==> config.mk <==
export PLATFORM = ihp-sg13g2
export DESIGN_NAME = camera_stream_rx
export DESIGN_NICKNAME = d
export VERILOG_FILES = /design/src/rtl/camera_stream_rx.sv
export SDC_FILE = /design/constraint.sdc
export NUM_CORES = 1
export LEC_CHECK = 0
export BUFFER_PORTS_ARGS = -buffer_cell sg13g2_buf_4
export CORE_MARGIN = 20
export CORE_UTILIZATION = 30
export DETAILED_ROUTE_END_ITERATION = 16
export PLACE_DENSITY = 0.5
export SETUP_SLACK_MARGIN = 0.2
export SLEW_MARGIN = 20
export SYNTH_ARGS = -nofsm -noshare
export SYNTH_HDL_FRONTEND = slang
export SYNTH_SLANG_ARGS = --single-unit
export TNS_END_PERCENT = 30
==> constraint.sdc <==
create_clock -name clk -period 4.9 [get_ports clk]
set_input_delay 0.735 -clock clk [delete_from_list [all_inputs] [get_ports clk]]
set_output_delay 0.735 -clock clk [all_outputs]
set_load 0.03 [all_outputs]
==> src/rtl/camera_stream_rx.sv <==
`default_nettype none
// ============================================================================
// Module      : camera_stream_rx
// Description : Parallel camera pixel interface receiver. Tracks x/y position,
//               forwards qualified pixels with coordinates and frame/line
//               markers, and checks each frame against HPIX x VPIX.
// Revision    : 1.0 - initial release
// ============================================================================
module camera_stream_rx #(
  parameter int HPIX = 640,
  parameter int VPIX = 400,
  parameter int DW   = 10
) (
  input  logic          clk,
  input  logic          reset_n,
  input  logic          fv,
  input  logic          lv,
  input  logic          pix_en,
  input  logic [DW-1:0] pix_data,
  output logic          out_valid,
  output logic [DW-1:0] out_data,
  output logic [15:0]   out_x,
  output logic [15:0]   out_y,
  output logic          out_sof,
  output logic          out_eol,
  output logic          frame_done,
  output logic [15:0]   last_width,
  output logic [15:0]   last_height,
  output logic [7:0]    frame_count,
  output logic          err_width,
  output logic          err_height
);

  localparam logic [15:0] c_hpix      = 16'(HPIX);
  localparam logic [15:0] c_vpix      = 16'(VPIX);
  localparam logic [15:0] c_hpix_last = 16'(HPIX - 1);

  typedef enum logic [1:0] {
    ST_SYNC     = 2'd0,
    ST_WAIT     = 2'd1,
    ST_IN_FRAME = 2'd2
  } state_t;

  state_t        r_state;
  logic          r_fv;
  logic          r_lv;
  logic          r_pix_en;
  logic [DW-1:0] r_pix_data;
  logic          r_fv_d;
  logic          r_lv_d;
  logic          r_primed;
  logic          r_first_pix;
  logic [15:0]   r_x;
  logic [15:0]   r_y;

  logic          w_fv_rise;
  logic          w_fv_fall;
  logic          w_lv_fall;
  logic          w_pix;
  logic          w_close;
  logic [15:0]   w_y_closed;

  function automatic logic [15:0] sat_inc(input logic [15:0] v);
    return (v == 16'hFFFF) ? v : v + 16'd1;
  endfunction

  // Input capture stage plus one-cycle history for edge detection. r_primed
  // marks that stage 1 holds a real sample rather than the reset value, so
  // the SYNC state cannot mistake reset for a genuine vertical blank.
  always_ff @(posedge clk or negedge reset_n) begin
    if (!reset_n) begin
      r_fv       <= 1'b0;
      r_lv       <= 1'b0;
      r_pix_en   <= 1'b0;
      r_pix_data <= '0;
      r_fv_d     <= 1'b0;
      r_lv_d     <= 1'b0;
      r_primed   <= 1'b0;
    end else begin
      r_fv       <= fv;
      r_lv       <= lv;
      r_pix_en   <= pix_en;
      r_pix_data <= pix_data;
      r_fv_d     <= r_fv;
      r_lv_d     <= r_lv;
      r_primed   <= 1'b1;
    end
  end

  assign w_fv_rise  = r_fv & ~r_fv_d;
  assign w_fv_fall  = ~r_fv & r_fv_d;
  assign w_lv_fall  = ~r_lv & r_lv_d;
  assign w_pix      = r_pix_en & r_lv & r_fv;
  // A line is closed by lv falling or by fv falling; empty lines are blanking.
  assign w_close    = (w_lv_fall | w_fv_fall) & (r_x != 16'd0);
  assign w_y_closed = w_close ? sat_inc(r_y) : r_y;

  // Frame tracking FSM with registered pixel outputs and status pulses.
  always_ff @(posedge clk or negedge reset_n) begin
    if (!reset_n) begin
      r_state     <= ST_SYNC;
      r_first_pix <= 1'b0;
      r_x         <= '0;
      r_y         <= '0;
      out_valid   <= 1'b0;
      out_data    <= '0;
      out_x       <= '0;
      out_y       <= '0;
      out_sof     <= 1'b0;
      out_eol     <= 1'b0;
      frame_done  <= 1'b0;
      last_width  <= '0;
      last_height <= '0;
      frame_count <= '0;
      err_width   <= 1'b0;
      err_height  <= 1'b0;
    end else begin
      out_valid  <= 1'b0;
      out_sof    <= 1'b0;
      out_eol    <= 1'b0;
      frame_done <= 1'b0;
      err_width  <= 1'b0;
      err_height <= 1'b0;
      case (r_state)
        ST_SYNC: begin
          if (r_primed && !r_fv) begin
            r_state <= ST_WAIT;
          end
        end
        ST_WAIT: begin
          if (w_fv_rise) begin
            r_state     <= ST_IN_FRAME;
            r_x         <= '0;
            r_y         <= '0;
            r_first_pix <= 1'b1;
          end
        end
        ST_IN_FRAME: begin
          if (w_pix) begin
            out_valid   <= 1'b1;
            out_data    <= r_pix_data;
            out_x       <= r_x;
            out_y       <= r_y;
            out_sof     <= r_first_pix;
            out_eol     <= (r_x == c_hpix_last);
            r_first_pix <= 1'b0;
            r_x         <= sat_inc(r_x);
          end
          if (w_close) begin
            last_width <= r_x;
            err_width  <= (r_x != c_hpix);
            r_y        <= w_y_closed;
            r_x        <= '0;
          end
          if (w_fv_fall) begin
            last_height <= w_y_closed;
            frame_count <= frame_count + 8'd1;
            frame_done  <= 1'b1;
            err_height  <= (w_y_closed != c_vpix);
            r_state     <= ST_WAIT;
          end
        end
        default: begin
          r_state <= ST_SYNC;
        end
      endcase
    end
  end

endmodule
`default_nettype wire

* After elaboration in Yosys (flattened, before gate mapping)
Index checks and enable logic that the tools add are counted.
** Cells by class
- Add/subtract/negate cells :: 3
- Equal/unequal tests :: 14
- Multiplexer cells :: 28
- Bitwise operators :: 10
- Reduce and logical (&&, ||, !) cells :: 12
** Operator list (number)
- 16-bit 2-to-1 mux :: 7
- 16-bit case mux with 2 select lines :: 2
- 16-bit by 1-bit adder with 16-bit output, second input constant :: 2
- 16-bit equality test, second input constant :: 2
- 16-bit by 10-bit equality test with 1-bit output, second input constant :: 1
- 16-bit by 10-bit != test with 1-bit output, second input constant :: 1
- 16-bit by 9-bit != test with 1-bit output, second input constant :: 1
- 16-bit nonzero test :: 1
- 1-bit 2-to-1 mux :: 14
- 2-bit != test, second input constant :: 5
- 3-bit AND reduction :: 3
- 8-bit by 1-bit adder with 8-bit output, second input constant :: 1
- 1-bit AND :: 6
- 2-bit 2-to-1 mux :: 3
- 3-bit != test, second input constant :: 2
- 2-bit case mux with 3 select lines :: 1
- 2-bit AND reduction :: 3
- 4-bit AND reduction :: 1
- 1-bit inverter :: 3
- 2-bit by 1-bit equality test with 1-bit output, second input constant :: 1
- 2-bit equality test, second input constant :: 1
- 2-bit zero test :: 1
- 1-bit case mux with 2 select lines :: 1
- 2-bit nonzero test :: 1
- other kinds (3) :: 3
** Word-level totals
- Register bits after elaboration :: 139
- Bits of input ports :: 15

* Depth between registers and ports, before layout
Gate-level depths: netlist of run 1.
- Word-level depth :: 8
- Mapped depth :: 12
- Mapped depth without buffers :: 8

* Worst setup path before layout of run 1
OpenSTA, ideal clock, no wires.
- Path kind :: register to register
- Start point :: reg r_y[2]
- End point :: reg err_height
- Library setup time :: 0.127 ns
- Data arrival time :: 1.420 ns
- Setup slack :: 3.353 ns
- Stages on the path, launching flop included :: 12
- Cell sequence :: dfrbpq_1 -> buf_8 -> and4_1 -> buf_2 -> nand4_1 -> a221oi_1 -> buf_4 -> and3_1 -> buf_2 -> nand4_1 -> a221oi_1 -> a21oi_1
** Between the ends
- Word-level cells in the longest chain between the ends :: 6
- Elaborated cells between the ends (all ways) :: 7
- Classes of those cells :: add/sub (1); eq/ne (2); mux (4)
** RTL lines
- start: declaration :: RTL line 54 : logic [15:0] r_y;
- start signal: assignment :: RTL line 152 : r_y <= w_y_closed;
- 16-bit by 1-bit adder with 16-bit output or 16-bit equality test (tied branches) :: RTL line 64 : return (v == 16'hFFFF) ? v : v + 16'd1;
- 16-bit 2-to-1 mux :: RTL line 64
- 16-bit 2-to-1 mux (*) :: RTL line 96 : assign w_y_closed = w_close ? sat_inc(r_y) : r_y;
- 16-bit by 9-bit != test with 1-bit output (*) :: RTL line 159 : err_height <= (w_y_closed != c_vpix);
- 1-bit 2-to-1 mux (*) :: RTL line 155 : if (w_fv_fall) begin
- 1-bit 2-to-1 mux (*) :: RTL line 124 : case (r_state)
- end signal: assignment :: RTL line 159
- end: declaration :: RTL line 31 : output logic err_height
Mark *: on every way between the ends. The rest lies on a longest branch, timed or not.
A chain may end at the register's enable or synchronous reset.

* Final worst setup path of run 1
- Start point :: reg r_x[14]
- End point :: reg r_y[3]
** Between the ends
- Word-level cells in the longest chain between the ends :: 5
- Elaborated cells between the ends (all ways) :: 7
- Classes of those cells :: eq/ne (1); mux (3); bitwise (1); reduce/logical (2)
** RTL lines
- start: declaration :: RTL line 53 : logic [15:0] r_x;
- start signal: assignment :: RTL line 147 : r_x <= sat_inc(r_x);
- 16-bit nonzero test (*) :: RTL line 95 : assign w_close = (w_lv_fall | w_fv_fall) & (r_x != 16'd0);
- 1-bit AND (*) :: RTL line 95
- 16-bit 2-to-1 mux :: RTL line 96
- 16-bit 2-to-1 mux :: RTL line 149 : if (w_close) begin
- 16-bit case mux with 2 select lines :: RTL line 124
Mark *: on every way between the ends. The rest lies on a longest branch, timed or not. The select of a mux whose other input is x is not followed.

==> impl_metrics.csv, run 1 <==
group,metric,value,unit
run_status,status,"finished, violations left",
run_status,violations,"max-fanout violations",
floorplanning,die_h,233,um
placement,dp_slack,2810,ps
worst_setup_path,cp.arrival,2260,ps
worst_setup_path,path_cells,"nor4_1 > and3_1 > a221oi_1 > buf_1 > buf_1 > and2_1 > nand3_1 > nor2_1 > nor3_1",
clocking,clk_latency,370,ps
worst_setup_path,required,5140,ps
worst_setup_path,critPathLaunch,"r_x[14]",
pwr,power.switching,0.569,mW
global_route,grtUsageTotal,5.57,%
pwr,p_clk_share,42.0,%
routing,finalWirelength,22.3,mm
routing,initialDrtViolationCount,113,
clocking,cts_root_buffer,"buf_8",
layout,layout.nets,704,
routing,post_drt_wl_per_cell,31.9,um
sta,fin_skew,9.11,ps
placement,place_area,0.0125,mm2
sta,rsz0062_at_grt,"false",
logic_synthesis,syn_nets,545,
global_route,metal2_usage,13.3,%
sta,hold_viol,0,
floorplanning,ioPinCount,103,
logic_synthesis,synth.distinct_cells,34,
clocking,ctsHoldBuffers,0,
routing,route.detailed.drc,0,
floorplanning,core,0.0365,mm2
layout,nFillCells,2188,
worst_setup_path,cp_max_fo,8,
sta,maxSlewHeadroom,76.1,%
placement,dp_hpwl,16.7,mm
worst_setup_path,cp-start-kind,"flop",
clocking,cts_buffers,49,
layout,drive_gt1_share,22.3,%
worst_hold_path,hold_path.class,"flop to flop",
layout,diodes,0,
clocking,cts.clk_slew.worst_paths,20,ps
global_route,grt_pass1_wl,34.8,mm
worst_setup_path,cp_common_cell,"buf_1",
sta,maxSlewViolCount,0,
sta,post-route-period-util,41.1,%
clocking,htree_levels,5,
global_route,busiest_layer,"Metal2",
placement,gp_congestion,0.508,
worst_hold_path,min_path_cells,0,
job,cap_violations,0,
routing,ant_nets,0,
sta,final-setup-viol-count,0,
placement,port-buffer-count,102,
routing,via_per_inst,6.15,
logic_synthesis,syn_inst,530,
global_route,gr-usage-metal3,9.37,%
floorplanning,taps,0,
sta,drv_fanout,1,
pwr,power_density,233,mW/mm2
layout,design_area,0.0141,mm2
sta,worst_slack,2880,ps
worst_setup_path,crit_type,"flop to flop",
logic_synthesis,synth.yosys.seq_area_share,60.7,%
layout,area_growth,25.5,%
clocking,cts_tree,"built",
clocking,clockBufferDepth,3,
floorplanning,initial_core_util,30.8,%
logic_synthesis,ys_ff_latch,139,
floorplanning,die_width,233,um
clocking,clkSinkCount,139,
worst_setup_path,end_kind,"flop",
worst_setup_path,r2r_cells,9,
pwr,vdd_ir_drop_max,1710,uV
pwr,p_seq_share,50.6,%
logic_synthesis,syn_area,0.0112,mm2
global_route,grt_max_degree,17,
sta,setup_tns,0,ps
worst_setup_path,critPathMaxStageDelay,430,ps
pwr,leakage,1510,nW
routing,first_pass_iters,4,
global_route,first_global_vias,4798,
routing,vias,4294,
pwr,p_int,2.71,mW
worst_setup_path,crit_slowest_cell,"a221oi_1",
sta,period_minus_slack,2020,ps
global_route,grtUsagemetal4,0,%
worst_setup_path,r2r-start,"r_x[14]",
worst_hold_path,hp-start,"r_lv",
floorplanning,placementRows,50,
logic_synthesis,yosys_warnings,1,
floorplanning,dieArea,0.0545,mm2
pwr,finalPower,3.28,mW
global_route,antenna_found_initial,0,
logic_synthesis,avgSynthCellArea,21.2,um2
sta,max_freq,496,MHz
pwr,comb_power_share,7.4,%
sta,worst_pin_slew,599,ps
clocking,cts_setup_buffers,0,
clocking,cts_resized,0,
layout,post-route-util,38.6,%
global_route,overflow,0,
pwr,switching_share,17.3,%
[sequential cells by signal, indices dropped and copies added, names as in the netlist, 2 cells and up]
register,cells
frame_count,8
last_height,16
last_width,16
out_data,10
out_x,16
out_y,16
r_pix_data,10
r_state,2
r_x,16
r_y,16
[per-stage QoR]
step	hold slack [ps]	std cells
2_1_floorplan	201	530
3_3_place_gp	220	638
3_5_place_dp	216	638
4_1_cts	221	698
5_1_grt	226	698
6_report	217	698
[critical path, delay by kind of cell (launching register included)]
kind | cells | cell delay [ps]
AOI/OAI and AO/OA | 1 | 430
buffers and inverters | 2 | 470
DFF | 1 | 270
and+or+nand+nor | 6 | 720
[layout make-up]
type,instances,area [um2],area share [%]
multi-input cells,325,3740,26.5
repair buffers,159,1890,13.4
flip-flops and latches,139,6810,48.3
clock buffers,49,1500,10.7
tie cells,1,7.26,0.0515
inverters,14,79.8,0.566
clock inverters,11,59.9,0.425
[worst paths after layout]
check,to,slack [ps]
worst max-delay path,r_y[3],2880
worst min-delay path,r_lv_d,220
worst max register to register,r_y[3],2880
min in group asynchronous,last_width[2],570
max in group asynchronous,r_y[0],3240
worst min register to register,r_lv_d,220
[power groups by stage]
stage / Sequential (mW) / Combinational (mW) / Clock [mW]
floorplan: 1.72 / 0.0948 / 0
global placement: 1.67 / 0.244 / 0
detailed placement: 1.68 / 0.246 / 0
CTS: 1.66 / 0.247 / 1.40
global route: 1.67 / 0.262 / 1.46
finish: 1.66 / 0.242 / 1.38
[synthesized netlist by cell type (all sizes together)]
master,n,area (um2)
a22oi,4,43.4
and4,4,58.1
inv,14,79.8
nand3b,3,38.1
and2,18,163
or2,3,27.2
or4,1,14.5
nand2,29,210
nand4,12,131
a221oi,5,72.6
buf,51,591
o21ai,42,381
nor4,3,54.4
a21o,8,102
nor2b,5,45.4
nand3,22,200
nor3,15,143
and3,7,88.9
nor2,24,174
a21oi,27,245
tiehi,1,7.26
or3,5,63.5
nand2b,8,72.6
xnor2,8,116
xor2,3,43.5
mux2,69,1250
dfrbpq,139,6810
[kinds of logic after synthesis]
group                  count (synthesis)  synth area share, %
flip-flops                           139                 60.7
other                                  1               0.0646
AO/OA/AOI/OAI                         86                 7.51
XOR/XNOR                              11                 1.42
buffers and inverters                 65                 5.98
AND/OR/NAND/NOR                      159                 13.2
multiplexers                          69                 11.2
[cells in the final DEF, fill, tap and decap left out]
cell type / Yosys / layout
nand3b_1: 3 / 3
and3_1: 7 / 7
inv_2: 2 / 2
nor3_1: 14 / 14
or4_1: 1 / 1
buf_16: 1 / 16
o21ai_1: 42 / 42
dfrbpq_1: 139 / 139
nand3_1: 22 / 22
nor2_1: 24 / 24
a221oi_1: 5 / 5
and4_1: 4 / 4
nand2b_1: 8 / 8
buf_1: 23 / 57
mux2_1: 69 / 69
nor3_2: 1 / 1
inv_1: 12 / 23
xor2_1: 3 / 3
buf_8: 7 / 33
nor4_2: 2 / 2
or3_1: 5 / 5
a21o_1: 8 / 8
xnor2_1: 8 / 8
nor2b_1: 5 / 5
nand4_1: 12 / 12
tiehi: 1 / 1
or2_1: 3 / 3
nand2_1: 29 / 29
buf_4: 6 / 102
a21oi_1: 27 / 27
and2_1: 18 / 18
nor4_1: 1 / 1
a22oi_1: 4 / 4
[routing by layer]
| layer | routed length (um) | up-vias |
|---|---|---|
| Metal1 | - | 2277 |
| Metal2 | 11400 | 1993 |
| Metal3 | 10700 | 24 |
| Metal4 | 170 | 0 |
| Metal5 | 0 | - |
Note: power is estimated with default switching activity, not from simulation.
==> inputs of run 2 (changes only) <==
==> constraint.sdc (replaced) <==
create_clock -name clk -period 1.9 [get_ports clk]
set_input_delay 0.285 -clock clk [delete_from_list [all_inputs] [get_ports clk]]
set_output_delay 0.285 -clock clk [all_outputs]
set_load 0.03 [all_outputs]
==> impl_metrics.csv, run 2 (synthesized netlist as in run 1, its figures left out) <==
group,metric,value,unit
clocking,htree_levels,5,
clocking,cts_buffers,49,
floorplanning,ioPinCount,103,
sta,final-setup-viol-count,0,
sta,post-route-period-util,88.5,%
layout,diodes,0,
worst_setup_path,path_cells,"or4_1 > nor4_2 > buf_2 > a221oi_1 > buf_1 > nand2_1 > buf_4 > nand3_1 > buf_1 > o21ai_1 > nor2_1",
floorplanning,placementRows,50,
routing,metal2Wirelength,11.4,mm
sta,hold_viol,0,
global_route,antenna_found_initial,0,
floorplanning,die_h,233,um
routing,routed-wl-metal3,11.0,mm
routing,metal4_length,339,um
layout,drive_gt1_share,22.9,%
run_status,status,"finished, violations left",
layout,layout.nets,743,
pwr,vdd_ir_drop_max,8170,uV
run_status,violations,"max-fanout violations",
pwr,switching_share,17.5,%
worst_setup_path,crit_slowest_cell,"or4_1",
routing,ant_nets,0,
worst_setup_path,r2r-start,"r_x[4]",
placement,dp_slack,199,ps
worst_setup_path,cp_num_buf_inv,4,
worst_setup_path,cp_common_cell,"buf_1",
sta,maxSlewHeadroom,82.8,%
routing,first_pass_iters,4,
routing,via_per_inst,6.04,
routing,post_drt_wl_per_cell,30.9,um
routing,vias,4452,
pwr,power.switching,1.49,mW
pwr,leakage,1490,nW
pwr,finalPower,8.51,mW
worst_setup_path,crit_family,"simple AND/OR/NAND/NOR gates",
clocking,clockBufferDepth,3,
job,cap_violations,0,
layout,area_growth,29.4,%
floorplanning,dieArea,0.0545,mm2
worst_setup_path,critPathLaunch,"r_x[4]",
worst_setup_path,cp-start-kind,"flop",
floorplanning,initial_core_util,30.8,%
worst_hold_path,hp-start,"r_lv",
sta,period_minus_slack,1680,ps
placement,port-buffer-count,102,
pwr,comb_power_share,7.6,%
routing,finalWirelength,22.8,mm
global_route,overflow,0,
layout,nFillCells,2198,
sta,setup_tns,0,ps
global_route,grt_max_degree,17,
sta,max_freq,595,MHz
clocking,cts_root_buffer,"buf_8",
pwr,power_density,586,mW/mm2
clocking,clk_latency,370,ps
sta,drv_fanout,1,
sta,worst_pin_slew,432,ps
worst_setup_path,critPathMaxStageDelay,240,ps
floorplanning,core,0.0365,mm2
global_route,first_global_vias,4870,
clocking,cts.clk_slew.worst_paths,30,ps
routing,initialDrtViolationCount,134,
floorplanning,taps,0,
clocking,cts_tree,"built",
worst_setup_path,cp.arrival,1930,ps
sta,worst_slack,218,ps
routing,route.detailed.drc,0,
worst_setup_path,end_kind,"flop",
pwr,p_seq_share,50.4,%
pwr,p_clk_share,41.9,%
layout,final_common_cell,"dfrbpq_1",
layout,final_cell_mix,"dfrbpq_1 (137), buf_4 (103), buf_1 (77)",
placement,gp_congestion,0.508,
sta,rsz0062_at_grt,"true",
worst_hold_path,hold_path.class,"flop to flop",
placement,dp_hpwl,17.0,mm
worst_setup_path,required,2150,ps
floorplanning,die_width,233,um
sta,maxSlewViolCount,0,
sta,fin_skew,9.61,ps
pwr,p_int,7.02,mW
worst_setup_path,cp_max_fo,7,
global_route,grtUsageTotal,5.68,%
clocking,clkSinkCount,139,
global_route,grt_pass1_wl,34.8,mm
worst_setup_path,crit_type,"flop to flop",
## run 2: area by class of cell
| class | count | area [um2] | area share [%] |
|---|---|---|---|
| timing repair buffer | 198 | 2310 | 15.9 |
| clock buffer | 49 | 1500 | 10.4 |
| inverter | 14 | 79.8 | 0.550 |
| tie | 1 | 7.26 | 0.0500 |
| multi-input combinational | 325 | 3750 | 25.8 |
| clock inverter | 11 | 59.9 | 0.412 |
| sequential | 139 | 6810 | 46.9 |
## run 2: final timing paths
check / to / slack (ps) / depth (start not counted)
min: r_lv_d / 220 / 0
max: r_y[2] / 220 / 11
min in group asynchronous: out_y[1] / 260 / 2
min reg2reg: r_lv_d / 220 / 0
max in group asynchronous: frame_count[1] / 1200 / 3
max reg2reg: r_y[2] / 220 / 11
## run 2: repair_timing
item                                    4_1_cts  5_1_grt
pin swaps                                     0        4
resized for setup                             0       12
endpoints found under the hold margin        13        0
endpoints found under the setup margin        1       39
setup buffers                                 1       10
hold buffers                                 13        0
## run 2: per-layer routing
layer / GRT usage (%) / share of wire (%) / up-vias
Metal5: 0 / 0 / -
Metal4: 0 / 1.5 / 0
Metal3: 9.75 / 48 / 54
Metal1: - / - / 2364
Metal2: 13.3 / 50 / 2034
## run 2: per-stage QoR
stage                     util [%]  instance area (um2)  std cells  hold slack [ps]
after floorplan                  -                11200        530              201
after global placement        34.7                12600        653              227
after detailed placement      34.7                12600        653              226
after CTS                     39.6                14400        727              232
after global routing          39.8                14500        737              242
final                         39.8                14500        737              224
## run 2: power by group through the flow
stage	sequential [mW]	combinational (mW)	clock [mW]
2_1_floorplan	4.43	0.244	0
3_3_place_gp	4.32	0.636	0
3_5_place_dp	4.32	0.637	0
4_1_cts	4.29	0.657	3.61
5_1_grt	4.31	0.709	3.76
6_report	4.29	0.650	3.57
==> inputs of run 3 (changes only) <==
==> constraint.sdc (replaced) <==
create_clock -name clk -period 1.8 [get_ports clk]
set_input_delay 0.27 -clock clk [delete_from_list [all_inputs] [get_ports clk]]
set_output_delay 0.27 -clock clk [all_outputs]
set_load 0.03 [all_outputs]
==> impl_metrics.csv, run 3 (synthesized netlist as in run 1, its figures left out) <==
group,metric,value,unit
run_status,status,"finished, violations left",
run_status,violations,"max-fanout violations",
worst_setup_path,cp-start-kind,"flop",
worst_setup_path,crit_type,"flop to flop",
floorplanning,initial_core_util,30.8,%
clocking,clkSinkCount,139,
global_route,overflow,0,
worst_setup_path,critPathLaunch,"r_x[3]",
layout,stdcell_count,766,
clocking,cts_tree,"built",
sta,fin_skew,4.76,ps
floorplanning,die_h,233,um
global_route,gr-usage-metal3,9.61,%
global_route,grtUsagemetal4,0.104,%
clocking,htree_levels,5,
routing,ant_nets,0,
global_route,grt_pass1_wl,35.4,mm
worst_setup_path,ff2ff_setup_slack,250,ps
placement,place_inst,668,
sta,post-route-period-util,85.9,%
layout,post-route-util,40.7,%
job,cap_violations,0,
clocking,clk_latency,370,ps
worst_setup_path,required,2040,ps
global_route,first_global_vias,4978,
pwr,p_clk_share,41.7,%
layout,drive_gt1_share,24.9,%
placement,dp_hpwl,17.2,mm
global_route,antenna_found_initial,0,
sta,maxSlewHeadroom,88.8,%
clocking,clockBufferDepth,3,
floorplanning,taps,0,
layout,layout.nets,772,
placement,port-buffer-count,102,
routing,vias,4534,
pwr,p_int,7.45,mW
pwr,power.switching,1.57,mW
pwr,leakage,1470,nW
floorplanning,dieArea,0.0545,mm2
worst_setup_path,r2r-start,"r_x[3]",
sta,period_minus_slack,1550,ps
global_route,grt_max_degree,17,
pwr,power_density,608,mW/mm2
sta,hold_viol,0,
layout,diodes,0,
placement,gp_congestion,0.506,
routing,finalWirelength,23.0,mm
layout,area_growth,32.2,%
sta,max_freq,647,MHz
layout,nFillCells,2187,
floorplanning,placementRows,50,
global_route,grtUsageTotal,5.70,%
sta,setup_tns,0,ps
pwr,p_seq_share,50.2,%
global_route,metal2_usage,13.5,%
routing,via_per_inst,5.92,
routing,first_pass_iters,4,
worst_setup_path,end_kind,"flop",
worst_setup_path,cp.arrival,1790,ps
worst_hold_path,hold_path.class,"primary input to async pin",
routing,initialDrtViolationCount,101,
pwr,comb_power_share,8.1,%
pwr,switching_share,17.4,%
routing,post_drt_wl_per_cell,30.1,um
clocking,cts_buffers,49,
floorplanning,core,0.0365,mm2
clocking,cts.clk_slew.worst_paths,20,ps
layout,final_common_cell,"dfrbpq_1",
global_route,busiest_layer,"Metal2",
floorplanning,ioPinCount,103,
routing,route.detailed.drc,0,
sta,maxSlewViolCount,0,
sta,drv_fanout,1,
sta,worst_pin_slew,281,ps
layout,final_cell_mix,"dfrbpq_1 (136), buf_4 (104), buf_1 (87)",
sta,final-setup-viol-count,0,
clocking,cts_root_buffer,"buf_8",
worst_setup_path,cp_max_fo,7,
sta,whs,143,ps
sta,rsz0062_at_grt,"true",
floorplanning,die_width,233,um
pwr,vdd_ir_drop_max,7790,uV
-- run 3: per-stage QoR --
stage               power (mW)  worst slack [ps]  cell area (um2)
finish                    9.02               254            14800
global route              9.31               154            14800
CTS                       9.04               177            14600
detailed placement        5.24               148            12800
global placement          5.23               199            12800
floorplan                 4.94               253            11200
-- run 3: layout make-up --
class / count / area, um2 / area share, %
multi-input combinational: 325 / 3760 / 25.3
clock inverter: 11 / 59.9 / 0.403
sequential: 139 / 6810 / 45.9
timing repair buffer: 227 / 2620 / 17.7
inverter: 14 / 79.8 / 0.538
clock buffer: 49 / 1500 / 10.1
tie: 1 / 7.26 / 0.0489
-- run 3: worst paths after layout --
path,end,cells past startpoint
setup / recovery,err_height,9
max in group asynchronous,out_data[0],3
hold / removal,r_x[2],1
hold reg to reg,r_lv_d,0
min in group clk,r_lv_d,0
setup reg to reg,err_height,9
-- run 3: repair_timing --
| item | in CTS | in global routing |
|---|---|---|
| pin swaps | 3 | 11 |
| gates resized for setup | 2 | 34 |
| setup endpoints to repair | 21 | 46 |
| setup buffers | 2 | 23 |
| hold buffers | 13 | 0 |
| hold endpoints to repair | 13 | 0 |
-- run 3: layer usage --
| layer | part of all wire, % | wire [um] |
|---|---|---|
| Metal2 | 52 | 11900 |
| Metal3 | 47 | 10800 |
| Metal4 | 1.6 | 369 |
| Metal5 | 0 | 0 |
-- run 3: power by group through the flow --
stage,sequential [mW],clock (mW),combinational (mW)
finish,4.53,3.76,0.733
global route,4.54,3.98,0.793
CTS,4.53,3.81,0.705
detailed placement,4.56,0,0.680
global placement,4.56,0,0.672
floorplan,4.68,0,0.258
-- run 3: worst max-delay path, stage by stage, from the launching register on --
cell      delay [ps]
dfrbpq_2         190
or4_1            220
nor4_2           190
buf_2            130
a221oi_1          70
buf_2            120
and2_2           130
or3_1            140
a221oi_1         140
a21oi_1           90
